### src/rtl/mem_arb_pkg.sv
// Shared types and constants for the instruction/data memory arbiter and its priority selector.
package mem_arb_pkg;

  typedef enum logic [1:0] {
    StIdle,
    StBusyI,
    StBusyD,
    StResp
  } arb_state_e;

  localparam logic REQ_I = 1'b0;
  localparam logic REQ_D = 1'b1;

  localparam int unsigned WORD_BYTES = 4;
  localparam int unsigned WORD_OFF_W = $clog2(WORD_BYTES);
  localparam int unsigned STREAK_W   = 4;

endpackage

### src/rtl/arb_prio_select.sv
// Combinational fetch/data priority pick: data wins unless its streak has hit the limit.
module arb_prio_select
  import mem_arb_pkg::*;
#(
  parameter int unsigned MAX_D_STREAK = 4
) (
  input  logic                if_req,
  input  logic                d_req,
  input  logic [STREAK_W-1:0] streak,
  output logic                grant_i,
  output logic                grant_d
);

  localparam logic [STREAK_W-1:0] MaxStreak = STREAK_W'(MAX_D_STREAK);

  logic streak_at_max;

  always_comb begin
    streak_at_max = (streak == MaxStreak);
    grant_i       = if_req & (~d_req | streak_at_max);
    grant_d       = d_req & ~grant_i;
  end

endmodule

### src/rtl/imem_dmem_arbiter.sv
// Serialises fetch and load/store accesses onto one word memory with a req/done handshake.
module imem_dmem_arbiter
  import mem_arb_pkg::*;
#(
  parameter int unsigned ADDR_W       = 32,
  parameter int unsigned MAX_D_STREAK = 4
) (
  input  logic              clk,
  input  logic              rst,
  input  logic              if_req,
  input  logic [ADDR_W-1:0] if_addr,
  output logic [31:0]       if_rdata,
  output logic              if_done,
  output logic              if_err,
  input  logic              d_req,
  input  logic              d_we,
  input  logic [ADDR_W-1:0] d_addr,
  input  logic [31:0]       d_wdata,
  output logic [31:0]       d_rdata,
  output logic              d_done,
  output logic              d_err,
  output logic              mem_req,
  output logic              mem_we,
  output logic [ADDR_W-1:0] mem_addr,
  output logic [31:0]       mem_wdata,
  input  logic [31:0]       mem_rdata,
  input  logic              mem_ready
);

  localparam logic [STREAK_W-1:0] MaxStreak = STREAK_W'(MAX_D_STREAK);

  arb_state_e          state_q, state_d;
  logic [STREAK_W-1:0] streak_q, streak_d;
  logic                mem_req_q, mem_req_d;
  logic                mem_we_q, mem_we_d;
  logic [ADDR_W-1:0]   mem_addr_q, mem_addr_d;
  logic [31:0]         mem_wdata_q, mem_wdata_d;
  logic                if_done_q, if_done_d;
  logic                if_err_q, if_err_d;
  logic [31:0]         if_rdata_q, if_rdata_d;
  logic                d_done_q, d_done_d;
  logic                d_err_q, d_err_d;
  logic [31:0]         d_rdata_q, d_rdata_d;

  logic              grant_i, grant_d;
  logic              winner;
  logic [ADDR_W-1:0] sel_addr;
  logic              sel_we;
  logic [31:0]       sel_wdata;
  logic              sel_misaligned;

  arb_prio_select #(
    .MAX_D_STREAK(MAX_D_STREAK)
  ) u_prio (
    .if_req (if_req),
    .d_req  (d_req),
    .streak (streak_q),
    .grant_i(grant_i),
    .grant_d(grant_d)
  );

  always_comb begin
    winner         = grant_d ? REQ_D : REQ_I;
    sel_addr       = (winner == REQ_D) ? d_addr : if_addr;
    sel_we         = (winner == REQ_D) & d_we;
    sel_wdata      = (winner == REQ_D) ? d_wdata : '0;
    sel_misaligned = (sel_addr[WORD_OFF_W-1:0] != '0);
  end

  always_comb begin
    state_d     = state_q;
    streak_d    = streak_q;
    mem_req_d   = mem_req_q;
    mem_we_d    = mem_we_q;
    mem_addr_d  = mem_addr_q;
    mem_wdata_d = mem_wdata_q;
    if_rdata_d  = if_rdata_q;
    d_rdata_d   = d_rdata_q;
    // Done/err are set only on the edge into StResp, so they pulse for exactly one cycle.
    if_done_d   = 1'b0;
    if_err_d    = 1'b0;
    d_done_d    = 1'b0;
    d_err_d     = 1'b0;

    unique case (state_q)
      StIdle: begin
        if (!if_req) begin
          streak_d = '0;
        end
        if (grant_i) begin
          streak_d = '0;
        end else if (grant_d && if_req && (streak_q < MaxStreak)) begin
          streak_d = streak_q + 1'b1;
        end

        if (grant_i || grant_d) begin
          if (sel_misaligned) begin
            state_d = StResp;
            if (winner == REQ_D) begin
              d_done_d  = 1'b1;
              d_err_d   = 1'b1;
              d_rdata_d = '0;
            end else begin
              if_done_d  = 1'b1;
              if_err_d   = 1'b1;
              if_rdata_d = '0;
            end
          end else begin
            state_d     = (winner == REQ_D) ? StBusyD : StBusyI;
            mem_req_d   = 1'b1;
            mem_we_d    = sel_we;
            mem_addr_d  = sel_addr;
            mem_wdata_d = sel_wdata;
          end
        end
      end

      StBusyI: begin
        if (mem_ready) begin
          state_d    = StResp;
          mem_req_d  = 1'b0;
          mem_we_d   = 1'b0;
          if_rdata_d = mem_rdata;
          if_done_d  = 1'b1;
        end
      end

      StBusyD: begin
        if (mem_ready) begin
          state_d   = StResp;
          mem_req_d = 1'b0;
          mem_we_d  = 1'b0;
          d_rdata_d = mem_we_q ? '0 : mem_rdata;
          d_done_d  = 1'b1;
        end
      end

      StResp: begin
        state_d = StIdle;
      end

      default: begin
        state_d = StIdle;
      end
    endcase
  end

  always_ff @(posedge clk or posedge rst) begin
    if (rst) begin
      state_q     <= StIdle;
      streak_q    <= '0;
      mem_req_q   <= 1'b0;
      mem_we_q    <= 1'b0;
      mem_addr_q  <= '0;
      mem_wdata_q <= '0;
      if_done_q   <= 1'b0;
      if_err_q    <= 1'b0;
      if_rdata_q  <= '0;
      d_done_q    <= 1'b0;
      d_err_q     <= 1'b0;
      d_rdata_q   <= '0;
    end else begin
      state_q     <= state_d;
      streak_q    <= streak_d;
      mem_req_q   <= mem_req_d;
      mem_we_q    <= mem_we_d;
      mem_addr_q  <= mem_addr_d;
      mem_wdata_q <= mem_wdata_d;
      if_done_q   <= if_done_d;
      if_err_q    <= if_err_d;
      if_rdata_q  <= if_rdata_d;
      d_done_q    <= d_done_d;
      d_err_q     <= d_err_d;
      d_rdata_q   <= d_rdata_d;
    end
  end

  assign mem_req   = mem_req_q;
  assign mem_we    = mem_we_q;
  assign mem_addr  = mem_addr_q;
  assign mem_wdata = mem_wdata_q;
  assign if_done   = if_done_q;
  assign if_err    = if_err_q;
  assign if_rdata  = if_rdata_q;
  assign d_done    = d_done_q;
  assign d_err     = d_err_q;
  assign d_rdata   = d_rdata_q;

endmodule

### config.mk
export PLATFORM = ihp-sg13g2
export DESIGN_NAME = imem_dmem_arbiter
export DESIGN_NICKNAME = d
export VERILOG_FILES = /design/src/rtl/mem_arb_pkg.sv /design/src/rtl/arb_prio_select.sv /design/src/rtl/imem_dmem_arbiter.sv
export SDC_FILE = /design/constraint.sdc
export NUM_CORES = 1
export LEC_CHECK = 0
export BUFFER_PORTS_ARGS = -buffer_cell sg13g2_buf_2
export CAP_MARGIN = 20
export CORE_ASPECT_RATIO = 0.75
export CORE_MARGIN = 20
export CORE_UTILIZATION = 35
export CTS_BUF_LIST = sg13g2_buf_4 sg13g2_buf_8 sg13g2_buf_16
export DETAILED_ROUTE_END_ITERATION = 16
export PLACE_DENSITY = 0.68
export SYNTH_ARGS = -nofsm -noshare
export SYNTH_HDL_FRONTEND = slang
export SYNTH_HIERARCHICAL = 1
export SYNTH_SLANG_ARGS = --single-unit
### constraint.sdc
create_clock -name clk -period 3.2 [get_ports clk]
set_input_delay 0.32 -clock clk [delete_from_list [all_inputs] [get_ports clk]]
set_output_delay 0.32 -clock clk [all_outputs]
set_load 0.02 [all_outputs]
==> results of run 1 <==
-- sequential cells by signal (all words and copies together), names as in the netlist --
| name | flops |
|---|---|
| mem_addr | 32 |
| mem_wdata | 32 |
| if_err | 1 |
| mem_we | 1 |
| state_q | 2 |
| mem_req | 1 |
| streak_q | 3 |
| d_err | 1 |
| d_rdata | 32 |
| d_done | 1 |
| if_rdata | 32 |
| if_done | 1 |
-- layout by cell type, fill, tap and decap left out, drive strengths merged --
cell | netlist | final
inv | 75 | 86
nor2b | 2 | 2
or4 | 1 | 1
nor2 | 5 | 5
tielo | 1 | 2
or2 | 2 | 2
a22oi | 3 | 3
dfrbpq | 139 | 139
nand4 | 3 | 3
o21ai | 70 | 70
nand2 | 65 | 65
buf | 33 | 375
nor3 | 6 | 6
nand2b | 4 | 4
a221oi | 2 | 2
nand3b | 2 | 2
and2 | 36 | 36
a21oi | 6 | 6
nor4 | 2 | 2
a21o | 35 | 35
mux2 | 61 | 61
-- area by class of cell --
type,instances,area (µm²),area share (%)
inverter,75,413.7,2.742
sequential,139,6809,45.14
multi-input combinational,305,3431,22.74
clock buffer,49,1504,9.971
tie,2,14.52,0.09622
clock inverter,11,59.88,0.3969
timing repair buffer,326,2852,18.91
-- stage by stage --
stage	worst slack, ns	area [µm²]	hold WS (ns)	power, mW	utilization [%]
6_report	1.020	15080	0.1071	7.655	48.34
3_3_place_gp	0.9979	13520	0.2680	5.546	43.33
3_5_place_dp	0.9902	13520	0.2662	5.571	43.33
5_1_grt	0.8159	15080	0.06033	7.992	48.34
4_1_cts	0.9756	15080	0.06737	7.713	48.34
2_1_floorplan	0.2996	11210	0.3078	4.800	-
-- kinds of logic after synthesis --
kind of cell	count (synthesis)	share of synthesized area [%]
multiplexers	61	9.875
buffers and inverters	108	8.564
AND/OR/NAND/NOR	128	10.02
flip-flops	139	60.76
AO/OA/AOI/OAI	116	10.72
other	1	0.06476
-- final timing paths --
| kind | from | end | slack, ns | cells after the start |
|---|---|---|---|---|
| max | streak_q[1]$_DFFE_PP0P_ | mem_addr[11]$_DFFE_PP0P_ | 1.02 | 9 |
| min | d_wdata[27] | mem_wdata[27]$_DFFE_PP0P_ | 0.11 | 3 |
| max reg2reg | streak_q[1]$_DFFE_PP0P_ | mem_addr[11]$_DFFE_PP0P_ | 1.02 | 9 |
| min reg2reg | mem_addr[1]$_DFFE_PP0P_ | mem_addr[1]$_DFFE_PP0P_ | 0.27 | 1 |
| max in group asynchronous | rst | mem_addr[6]$_DFFE_PP0P_ | 1.93 | 6 |
| min in group asynchronous | rst | d_rdata[30]$_DFFE_PP0P_ | 0.33 | 2 |
-- power breakdown --
part           switching, mW  internal [mW]  total, mW
clock network          0.630           1.49       2.12
logic                   1.07          0.812       1.88
registers              0.250           3.40       3.65
total                   1.95           5.71       7.66
-- layer usage --
| layer | up-vias | share of wire, % | track usage [%] |
|---|---|---|---|
| Metal5 | - | 0.040 | 0 |
| Metal2 | 2303 | 53 | 18.05 |
| Metal3 | 67 | 45 | 12.21 |
| Metal1 | 2615 | - | - |
| Metal4 | 7 | 2.1 | 0 |
-- worst max-delay path, delay by kind of cell, from the launching register on --
kind,cells,cell delay [ns]
and+or+nand+nor,3,0.65
buffers and inverters,3,0.68
muxes,1,0.21
DFF,1,0.22
AOI/OAI and AO/OA,2,0.29
==> impl_results.md, run 1 <==
- Status: finished with violations
- Failing checks: max-fanout violations
- Sequential share of the synthesized area: 60.76%
- Tmin final: 2.180 ns
- Worst path cell trace: nor4_1, a21oi_1, buf_1, nor3_1, a21oi_1, nor3_2, buf_1, buf_1, mux2_1
- Hold Violations, Final: 0
- Leakage: 1122 nW
- RSZ-0062 raised after global routing: no
- Clock skew: 0.009027 ns
- Rows: 40
- DR pass1 iterations: 4
- Highest ir drop seen on vdd: 0.005167 V
- Max-fanout violation count: 1
- Post-Layout Cell Count: 907
- Total wire length: 27210 µm
- Distinct cell type count after synthesis: 32
- Worst-case clock buffer depth: 3
- Synth-to-layout area growth: 34.60%
- CTS Buf Count: 49
- Hold buffers post-CTS: 0
- CP dominant cell by count: buf_1
- Nature of the critical path startpoint: flip-flop
- Routed len/inst: 30.00 µm
- Ys Warns: 4
- CTS sink cnt: 139
- Postcts setup bufs: 0
- PortBufs: 267
- DRT antenna net count: 0
- Slew Limit Fails: 0
- Power Density: 507.5 nW/µm²
- Crit share post-route: 68.12%
- Setup CP Type: reg2reg
- Clk slew on worst S/H paths: 0.03 ns
- Root Buffer Master: buf_8
- Initial antenna violation count: 0
- Die width: 246.6 µm
- Largest net degree at the start of global routing: 17
- Arrival @ worst endpoint: 2.43 ns
- Core footprint: 31210 µm²
- Max-cap violations: 0
- Die Y: 195.0 µm
- Routed vias: 4992
- Htree depth: 5
- Max stage delay cell, worst path: nor3_2
- Diodes inserted: 0
- Clk Latency, worst-skew pair: 0.37 ns
- Final #Nets: 1032
- DRC viols: 0
- Post-placement cell count: 847
- Fill count: 1783
- Gpl congestion: 0.6017
- Global-route wire length before repair: 40440 µm
- Synth top area cells: dfrbpq_1 61%, mux2_1 9.9%, o21ai_1 5.7%
- CTS tree: built
- Gr ovfl total: 0
- Initial Util: 35.91%
- Io pins: 268
- Critical Path RT: 3.45 ns
- Synth top area share: 60.76%
- Crit. End Element: flip-flop
- Die area: 48090 µm²
- Number of well taps: 0
- CTS resizes: 0
- Layout cell share with drive strength beyond 1: 36.71%
- Gr usage total: 7.415%
- Prevailing post-synth register cell: dfrbpq_1
- FF+latch count, synth: 139
- Worst path max stage delay: 0.31 ns
- Via density per instance: 5.504
- Max-Slew Margin vs Limit: 72.28%
- Avg Synthesized Cell Area: 20.27 µm²
- Post-route setup TNS: 0 ns
- Worst-Margin Slew: 0.6952 ns
- WL Metal3: 12300 µm
- DRT iter0 DRCs: 196
- Count leader, synth: dfrbpq_1
- Synth Cell Area: 11210 µm²
- Dpl hpwl: 21930 µm
- Wire length on Metal4: 561 µm
- Vias in the first global route: 5473
- Cell accounting for the most synthesized area: dfrbpq_1
- Fmax: 458.8 MHz
- Synth Instances: 553
- Crit path max fanout: 8
- Hold Crit Class: in2reg
- Metal2 WL: 14340 µm
- Synth cell count leaders: 139 x dfrbpq_1, 74 x inv_1, 70 x o21ai_1, 61 x mux2_1, 56 x nand2_1
- Final setup fails: 0
(Power assumes the default switching activity.)
==> run 2: changes to the inputs <==
Settings changed: PLACE_DENSITY 0.68 to 0.7.
Clock period 3.2 ns to 1.9 ns, I/O delays scaled along.
==> run 2 against run 1 <==
Compared with the run above:
- the flow still finishes with violations (max-fanout violations)
- cell area increased by 7.9%
- clock skew rose by 0.0028 ns
- sequential share of layout area down 3.3 points
- register-to-register slack worse by 0.80 ns
- routed wire length rose by 5.1%
- via count grew 3.9%
- die area unchanged
==> impl_results.md, run 2 (synthesized netlist as in run 1, its figures left out) <==
- Number of well taps: 0 (unchanged)
- Routed len/inst: 29.29 µm (-2.4%)
- Rows: 40 (unchanged)
- Design area: 16270 µm² (+7.9%)
- Metal4 GRT Util: 0.1802% (+0.18 points)
- Fmax: 594.0 MHz (+29%)
- Tmin final: 1.684 ns (-0.4963 ns)
- Arrival @ worst endpoint: 1.93 ns (-0.50 ns)
- CTS tree: built
- Die area: 48090 µm² (unchanged)
- Postcts setup bufs: 0 (unchanged)
- Initial antenna violation count: 0 (unchanged)
- R2r worst-path depth: 8 (-1)
- Total power: 13.09 mW (+71%)
- Via density per instance: 5.311 (-3.5%)
- Initial Util: 35.91% (unchanged)
- Most common cell after layout, fill and taps aside: buf_2
- Crit. End Element: flip-flop
- Hold Crit Class: in2reg
- Final #Nets: 1102 (+6.8%)
- Clock skew: 0.01181 ns (+0.002788 ns)
- Largest net degree at the start of global routing: 17 (unchanged)
- Layout cell share with drive strength beyond 1: 35.82% (-0.89 points)
- Nature of the critical path startpoint: flip-flop
- Status: finished with violations
- Switch share: 25.46% (about the same)
- Routed vias: 5189 (+3.9%)
- PortBufs: 267 (unchanged)
- Clk pwr share: 27.2% (-0.5 points)
- Crit path max fanout: 8 (unchanged)
- Core footprint: 31210 µm² (unchanged)
- Synth-to-layout area growth: 45.20%
- Power share of the sequential group: 47.0% (-0.7 points)
- Post-Layout Cell Count: 977 (+7.7%)
- Max-Slew Margin vs Limit: 80.89% (+8.6 points)
- DRT antenna net count: 0 (unchanged)
- Gpl congestion: 0.5937 (-1.3%)
- Busiest grt layer: Metal2
- Power Internal: 9.753 mW (+71%)
- Failing checks: max-fanout violations
- Clk slew on worst S/H paths: 0.02 ns (about the same)
- Worst-Margin Slew: 0.4792 ns (-0.2160 ns)
- Final setup fails: 0 (unchanged)
- DR pass1 iterations: 4 (unchanged)
- Gr usage total: 7.768% (+0.35 points)
- RSZ-0062 raised after global routing: no
- Post-placement setup slack: 0.2066 ns (-0.7836 ns)
- Worst setup margin: 0.2165 ns (-0.8037 ns)
- Total wire length: 28610 µm (+5.1%)
- Global-route wire length before repair: 42110 µm (+4.1%)
- Max-cap violations: 0 (unchanged)
- Routing usage on Metal3: 12.58% (+0.37 points)
- Max-fanout violation count: 1 (unchanged)
- Power Density: 804.1 nW/µm² (+58%)
- DRC viols: 0 (unchanged)
- Htree depth: 5 (unchanged)
- Gr ovfl total: 0 (unchanged)
- Die Y: 195.0 µm (unchanged)
- Highest ir drop seen on vdd: 0.01910 V (+270%)
- CTS sink cnt: 139 (unchanged)
- Hold Violations, Final: 0 (unchanged)
- Worst flop-to-flop path startpoint: streak_q[0]$_DFFE_PP0P_
- Crit share post-route: 88.61% (+20 points)
- GR Util Metal2: 19.01% (+0.95 points)
- Clk Latency, worst-skew pair: 0.37 ns (about the same)
- R2R setup slack: 0.22 ns (-0.80 ns)
- Diodes inserted: 0 (unchanged)
- DRT iter0 DRCs: 255 (+30%)
- Sw power: 3.332 mW (+71%)
- Post-route setup TNS: 0 ns (unchanged)
- Area after DPL: 13680 µm² (+1.2%)
- Post-placement cell count: 854 (+0.83%)
- CTS Buf Count: 49 (unchanged)
- CTS resizes: 0 (unchanged)
- Hold path start: d_wdata[8]
- R2R Path End: mem_addr[2]$_DFFE_PP0P_
- Setup CP Type: reg2reg
- Worst Hold End: mem_wdata[8]$_DFFE_PP0P_
- Hold path depth: 3 (unchanged)
- Worst-case clock buffer depth: 3 (unchanged)
- Die width: 246.6 µm (unchanged)
- Combinational fraction of design power: 25.8% (+1.2 points)
- Dpl hpwl: 22080 µm (+0.69%)
- Most frequent cells in the layout: 278 x buf_2, 139 x dfrbpq_1, 84 x inv_1
- Io pins: 268 (unchanged)
- Leakage: 1072 nW (-4.4%)
- Slew Limit Fails: 0 (unchanged)
- Vias in the first global route: 5690 (+4.0%)
- Root Buffer Master: buf_8
- Critical Path RT: 2.15 ns (-1.30 ns)
run 2: how the worst max path moves through the flow:
stage	from	to	depth (start not counted)
floorplan	rst	d_done$_DFF_PP0_	1
global placement	streak_q[2]$_DFFE_PP0P_	mem_addr[31]$_DFFE_PP0P_	9
detailed placement	streak_q[2]$_DFFE_PP0P_	mem_addr[4]$_DFFE_PP0P_	9
CTS	streak_q[2]$_DFFE_PP0P_	mem_addr[4]$_DFFE_PP0P_	9
global route	streak_q[1]$_DFFE_PP0P_	mem_wdata[6]$_DFFE_PP0P_	9
finish	streak_q[0]$_DFFE_PP0P_	mem_addr[2]$_DFFE_PP0P_	8
run 2: cell type report:
class                   count  area, µm²
inverters                  75      415.5
fillers                  1702      14930
multi-input cells         305       3431
tie cells                   2      14.52
clock buffers              49       1504
repair buffers            396       4039
clock inverters            11      59.88
flip-flops and latches    139       6809
run 2: worst max-delay path: stages (launching register included):
cell and delay (ns):
dfrbpq_1 0.21, nor4_1 0.17, a21oi_1 0.20, nor3_1 0.18, a21oi_1 0.10, nor3_2 0.15, buf_2 0.15, buf_1 0.20
mux2_1 0.21
run 2: stage by stage:
stage / util, % / hold slack (ns)
finish: 52.15 / 0.02302
CTS: 52.04 / 0.0004759
global placement: 43.84 / 0.2670
global route: 52.15 / 0.01661
detailed placement: 43.84 / 0.2673
floorplan: - / 0.2787
run 2: metal layers:
| layer | up-vias | wire [µm] |
|---|---|---|
| Metal1 | 2752 | - |
| Metal2 | 2369 | 15620 |
| Metal3 | 66 | 12580 |
| Metal4 | 2 | 403 |
| Metal5 | - | 7 |
run 2: power groups by stage:
| stage | combinational [mW] | sequential, mW | clock (mW) |
|---|---|---|---|
| floorplan | 1.26 | 6.80 | 0 |
| global placement | 3.27 | 6.16 | 0 |
| detailed placement | 3.32 | 6.17 | 0 |
| CTS | 3.39 | 6.16 | 3.60 |
| global route | 3.65 | 6.25 | 3.74 |
| finish | 3.37 | 6.15 | 3.56 |
run 2: repair_timing:
item                                    4_1_cts  5_1_grt
hold buffers                                 61        2
endpoints found under the setup margin        0        0
hold endpoints to repair                     61        2
==> run 3: changes to the inputs <==
Settings changed: ABC_AREA set to 1.
==> run 3 against run 2 <==
Compared with the run above:
- the flow still finishes with violations (max-fanout violations)
- maximum frequency grew 9.8%
- synthesized cell count grew 22%
- first-iteration DRC count grew 12%
- cell area grew 1.3%
- critical path depth grew 5
- via count grew 13%
- critical path type unchanged
- largest cell class unchanged
- largest power group unchanged
- highest routed layer unchanged
==> impl_results.md, run 3 <==
- Gr usage total: 8.074% (+0.31 points)
- Vias in the first global route: 6163 (+8.3%)
- Number of well taps: 0 (unchanged)
- RSZ-0062 raised after global routing: no
- Worst path max stage delay: 0.22 ns (about the same)
- Die width: 248.3 µm (+0.70%)
- Post-Layout Cell Count: 1108 (+13%)
- PortBufs: 267 (unchanged)
- Failing checks: max-fanout violations
- Diodes inserted: 0 (unchanged)
- Arrival @ worst endpoint: 1.77 ns (-0.16 ns)
- Clock skew: 0.007214 ns (-0.004601 ns)
- Power share of the sequential group: 46.3% (-0.7 points)
- Rows: 40 (unchanged)
- Via density per instance: 5.297 (-0.27%)
- Status: finished with violations
- Core footprint: 31430 µm² (+0.70%)
- Highest ir drop seen on vdd: 0.01116 V (-42%)
- Total wire length: 30230 µm (+5.6%)
- CTS sink cnt: 139 (unchanged)
- Switch share: 27.84% (+2.4 points)
- Cell accounting for the most synthesized area: dfrbpq_1
- Design area: 16490 µm² (+1.3%)
- Gr ovfl total: 0 (unchanged)
- Leakage: 1077 nW (+0.47%)
- DRT antenna net count: 0 (unchanged)
- Clk Latency, worst-skew pair: 0.37 ns (about the same)
- CP dominant cell by count: nand2_1
- Synth top area share: 59.76% (-1.0 points)
- Htree depth: 5 (unchanged)
- CTS Buf Count: 49 (unchanged)
- Count leader, synth: nand2_1
- CTS tree: built
- Gpl congestion: 0.5979 (+0.71%)
- Worst path cell trace: inv_2, nand2_2, nor2_2, a21oi_2, inv_4, nand2_1, nand2_1, nand3_1, buf_4, buf_4, buf_2, nand2_1, o21ai_1
- Avg Synthesized Cell Area: 16.96 µm² (-16%)
- Max stage delay cell, worst path: dfrbpq_1
- Hold Violations, Final: 0 (unchanged)
- Die Y: 196.3 µm (+0.66%)
- Synth Instances: 672 (+22%)
- Buf+Inv Stages, Crit Path: 5 (+3)
- Initial antenna violation count: 0 (unchanged)
- Power Internal: 9.694 mW (-0.61%)
- Io pins: 268 (unchanged)
- Prevailing post-synth register cell: dfrbpq_1
- Most common cell after layout, fill and taps aside: buf_2
- Crit. End Element: flip-flop
- Worst-case clock buffer depth: 3 (unchanged)
- Post-route setup TNS: 0 ns (unchanged)
- Die area: 48740 µm² (+1.4%)
- FF+latch count, synth: 139 (unchanged)
- Critical Path RT: 2.14 ns (about the same)
- Sequential share of the synthesized area: 59.76% (-1.0 points)
- Routed vias: 5869 (+13%)
- Dpl hpwl: 23060 µm (+4.5%)
- Tmin final: 1.534 ns (-0.1498 ns)
- Area after DPL: 13930 µm² (+1.8%)
- Post-placement cell count: 987 (+16%)
- Slew Limit Fails: 0 (unchanged)
- Hold Crit Class: in2reg
- Final design utilization: 52.46% (+0.31 points)
- Ys Warns: 4 (unchanged)
- Clk pwr share: 26.6% (-0.6 points)
- Postcts setup bufs: 0 (unchanged)
- Clk slew on worst S/H paths: 0.02 ns (about the same)
- DRT iter0 DRCs: 286 (+12%)
- Power Density: 814.9 nW/µm² (+1.3%)
- Largest net degree at the start of global routing: 17 (unchanged)
- Nature of the critical path startpoint: flip-flop
- Worst-Margin Slew: 0.2860 ns (-0.1932 ns)
- Layout cell share with drive strength beyond 1: 31.32% (-4.5 points)
- Synth cell count leaders: 176 x nand2_1, 160 x o21ai_1, 139 x dfrbpq_1, 64 x nand2b_1, 46 x inv_1
- Initial Util: 36.26% (+0.35 points)
- Max-fanout violation count: 1 (unchanged)
- Global-route wire length before repair: 44890 µm (+6.6%)
- Fill count: 1704 (+0.12%)
- Crit share post-route: 80.72% (-7.9 points)
- Distinct cell type count after synthesis: 23 (-28%)
- Fmax: 652.0 MHz (+9.8%)
- Synth Cell Area: 11390 µm² (+1.7%)
- Final setup fails: 0 (unchanged)
- DRC viols: 0 (unchanged)
- Synth-to-layout area growth: 44.68%
- Crit path max fanout: 8 (unchanged)
- Setup CP Type: reg2reg
- Max-cap violations: 0 (unchanged)
- CP top delay family: simple AND/OR/NAND/NOR gates
- Synth top area cells: dfrbpq_1 60%, o21ai_1 13%, nand2_1 11%
- Max-Slew Margin vs Limit: 88.59% (+7.7 points)
- DR pass1 iterations: 7 (+3)
- Combinational fraction of design power: 27.1% (+1.3 points)
- Root Buffer Master: buf_8
- Sw power: 3.740 mW (+12%)
- Most frequent cells in the layout: 274 x buf_2, 176 x nand2_1, 160 x o21ai_1
- Routed len/inst: 27.28 µm (-6.8%)
- Final #Nets: 1233 (+12%)
-- run 3: cell count changes in the layout (fill, tap and decap cells not counted), moves of 5 or more --
| cell | change |
|---|---|
| mux2_1 | -61 |
| nand3_1 | +5 |
| nand2b_1 | +61 |
| nand2_1 | +120 |
| inv_1 | -28 |
| o21ai_1 | +90 |
| a21o_1 | -35 |
| and2_1 | -36 |
| buf_1 | +29 |
-- run 3: cell families (layout without fill, tap and decap cells) --
kind of cell	after synthesis	count (layout)	share of synthesized area, %
AOI/OAI and AO/OA	165	165	13.25
buffers and inverters	94	529	7.914
DFF	139	139	59.76
other	1	2	0.06369
and+or+nand+nor	273	273	19.01
-- run 3: worst min-delay path: stages --
cell	delay (ns)
buf_2	0.07
nand2b_1	0.04
o21ai_1	0.05
-- run 3: repair_timing --
action	in CTS	in global routing
hold buffers	60	1
gates resized for setup	0	0
endpoints found under the hold margin	75	1
-- run 3: worst paths after layout --
kind	startpoint	to	slack (ns)	cells past startpoint
max in group asynchronous	rst	mem_wdata[23]$_DFFE_PP0P_	1.08	5
min in group asynchronous	rst	if_rdata[7]$_DFFE_PP0P_	0.26	3
hold / removal	mem_rdata[30]	d_rdata[30]$_DFFE_PP0P_	0.03	3
setup / recovery	streak_q[0]$_DFFE_PP0P_	mem_wdata[27]$_DFFE_PP0P_	0.37	13
hold reg to reg	mem_addr[1]$_DFFE_PP0P_	mem_addr[1]$_DFFE_PP0P_	0.27	1
setup reg to reg	streak_q[0]$_DFFE_PP0P_	mem_wdata[27]$_DFFE_PP0P_	0.37	13
-- run 3: cell type report --
class	instances	area [µm²]	area share (%)
Sequential cell	139	6809	41.31
Timing Repair Buffer	418	4130	25.05
Multi-Input combinational cell	438	3676	22.30
Tie cell	2	14.52	0.08805
Inverter	51	292.1	1.772
Clock inverter	11	59.88	0.3632
Clock buffer	49	1504	9.124
-- run 3: power by group through the flow --
stage | logic, mW | registers, mW | clock network [mW]
2_1_floorplan | 1.53 | 6.85 | 0
3_3_place_gp | 3.50 | 6.23 | 0
3_5_place_dp | 3.58 | 6.23 | 0
4_1_cts | 3.65 | 6.23 | 3.61
5_1_grt | 3.99 | 6.33 | 3.77
6_report | 3.64 | 6.23 | 3.57
-- run 3: through the flow --
step / hold slack [ns] / setup slack [ns] / total power [mW]
finish: 0.02974 / 0.3663 / 13.43
global route: 0.01044 / 0.2171 / 14.08
CTS: 0.004961 / 0.3671 / 13.48
detailed placement: 0.2667 / 0.3731 / 9.812
global placement: 0.2651 / 0.4533 / 9.733
floorplan: 0.2989 / 0.2897 / 8.378
-- run 3: per-layer routing --
metal	up-vias	routed length, µm	global-route usage [%]	share of wire [%]
Metal1	3131	-	-	-
Metal2	2643	15410	19.06	51
Metal3	87	14370	13.77	48
Metal4	8	426	0	1.4
Metal5	-	22	0	0.073
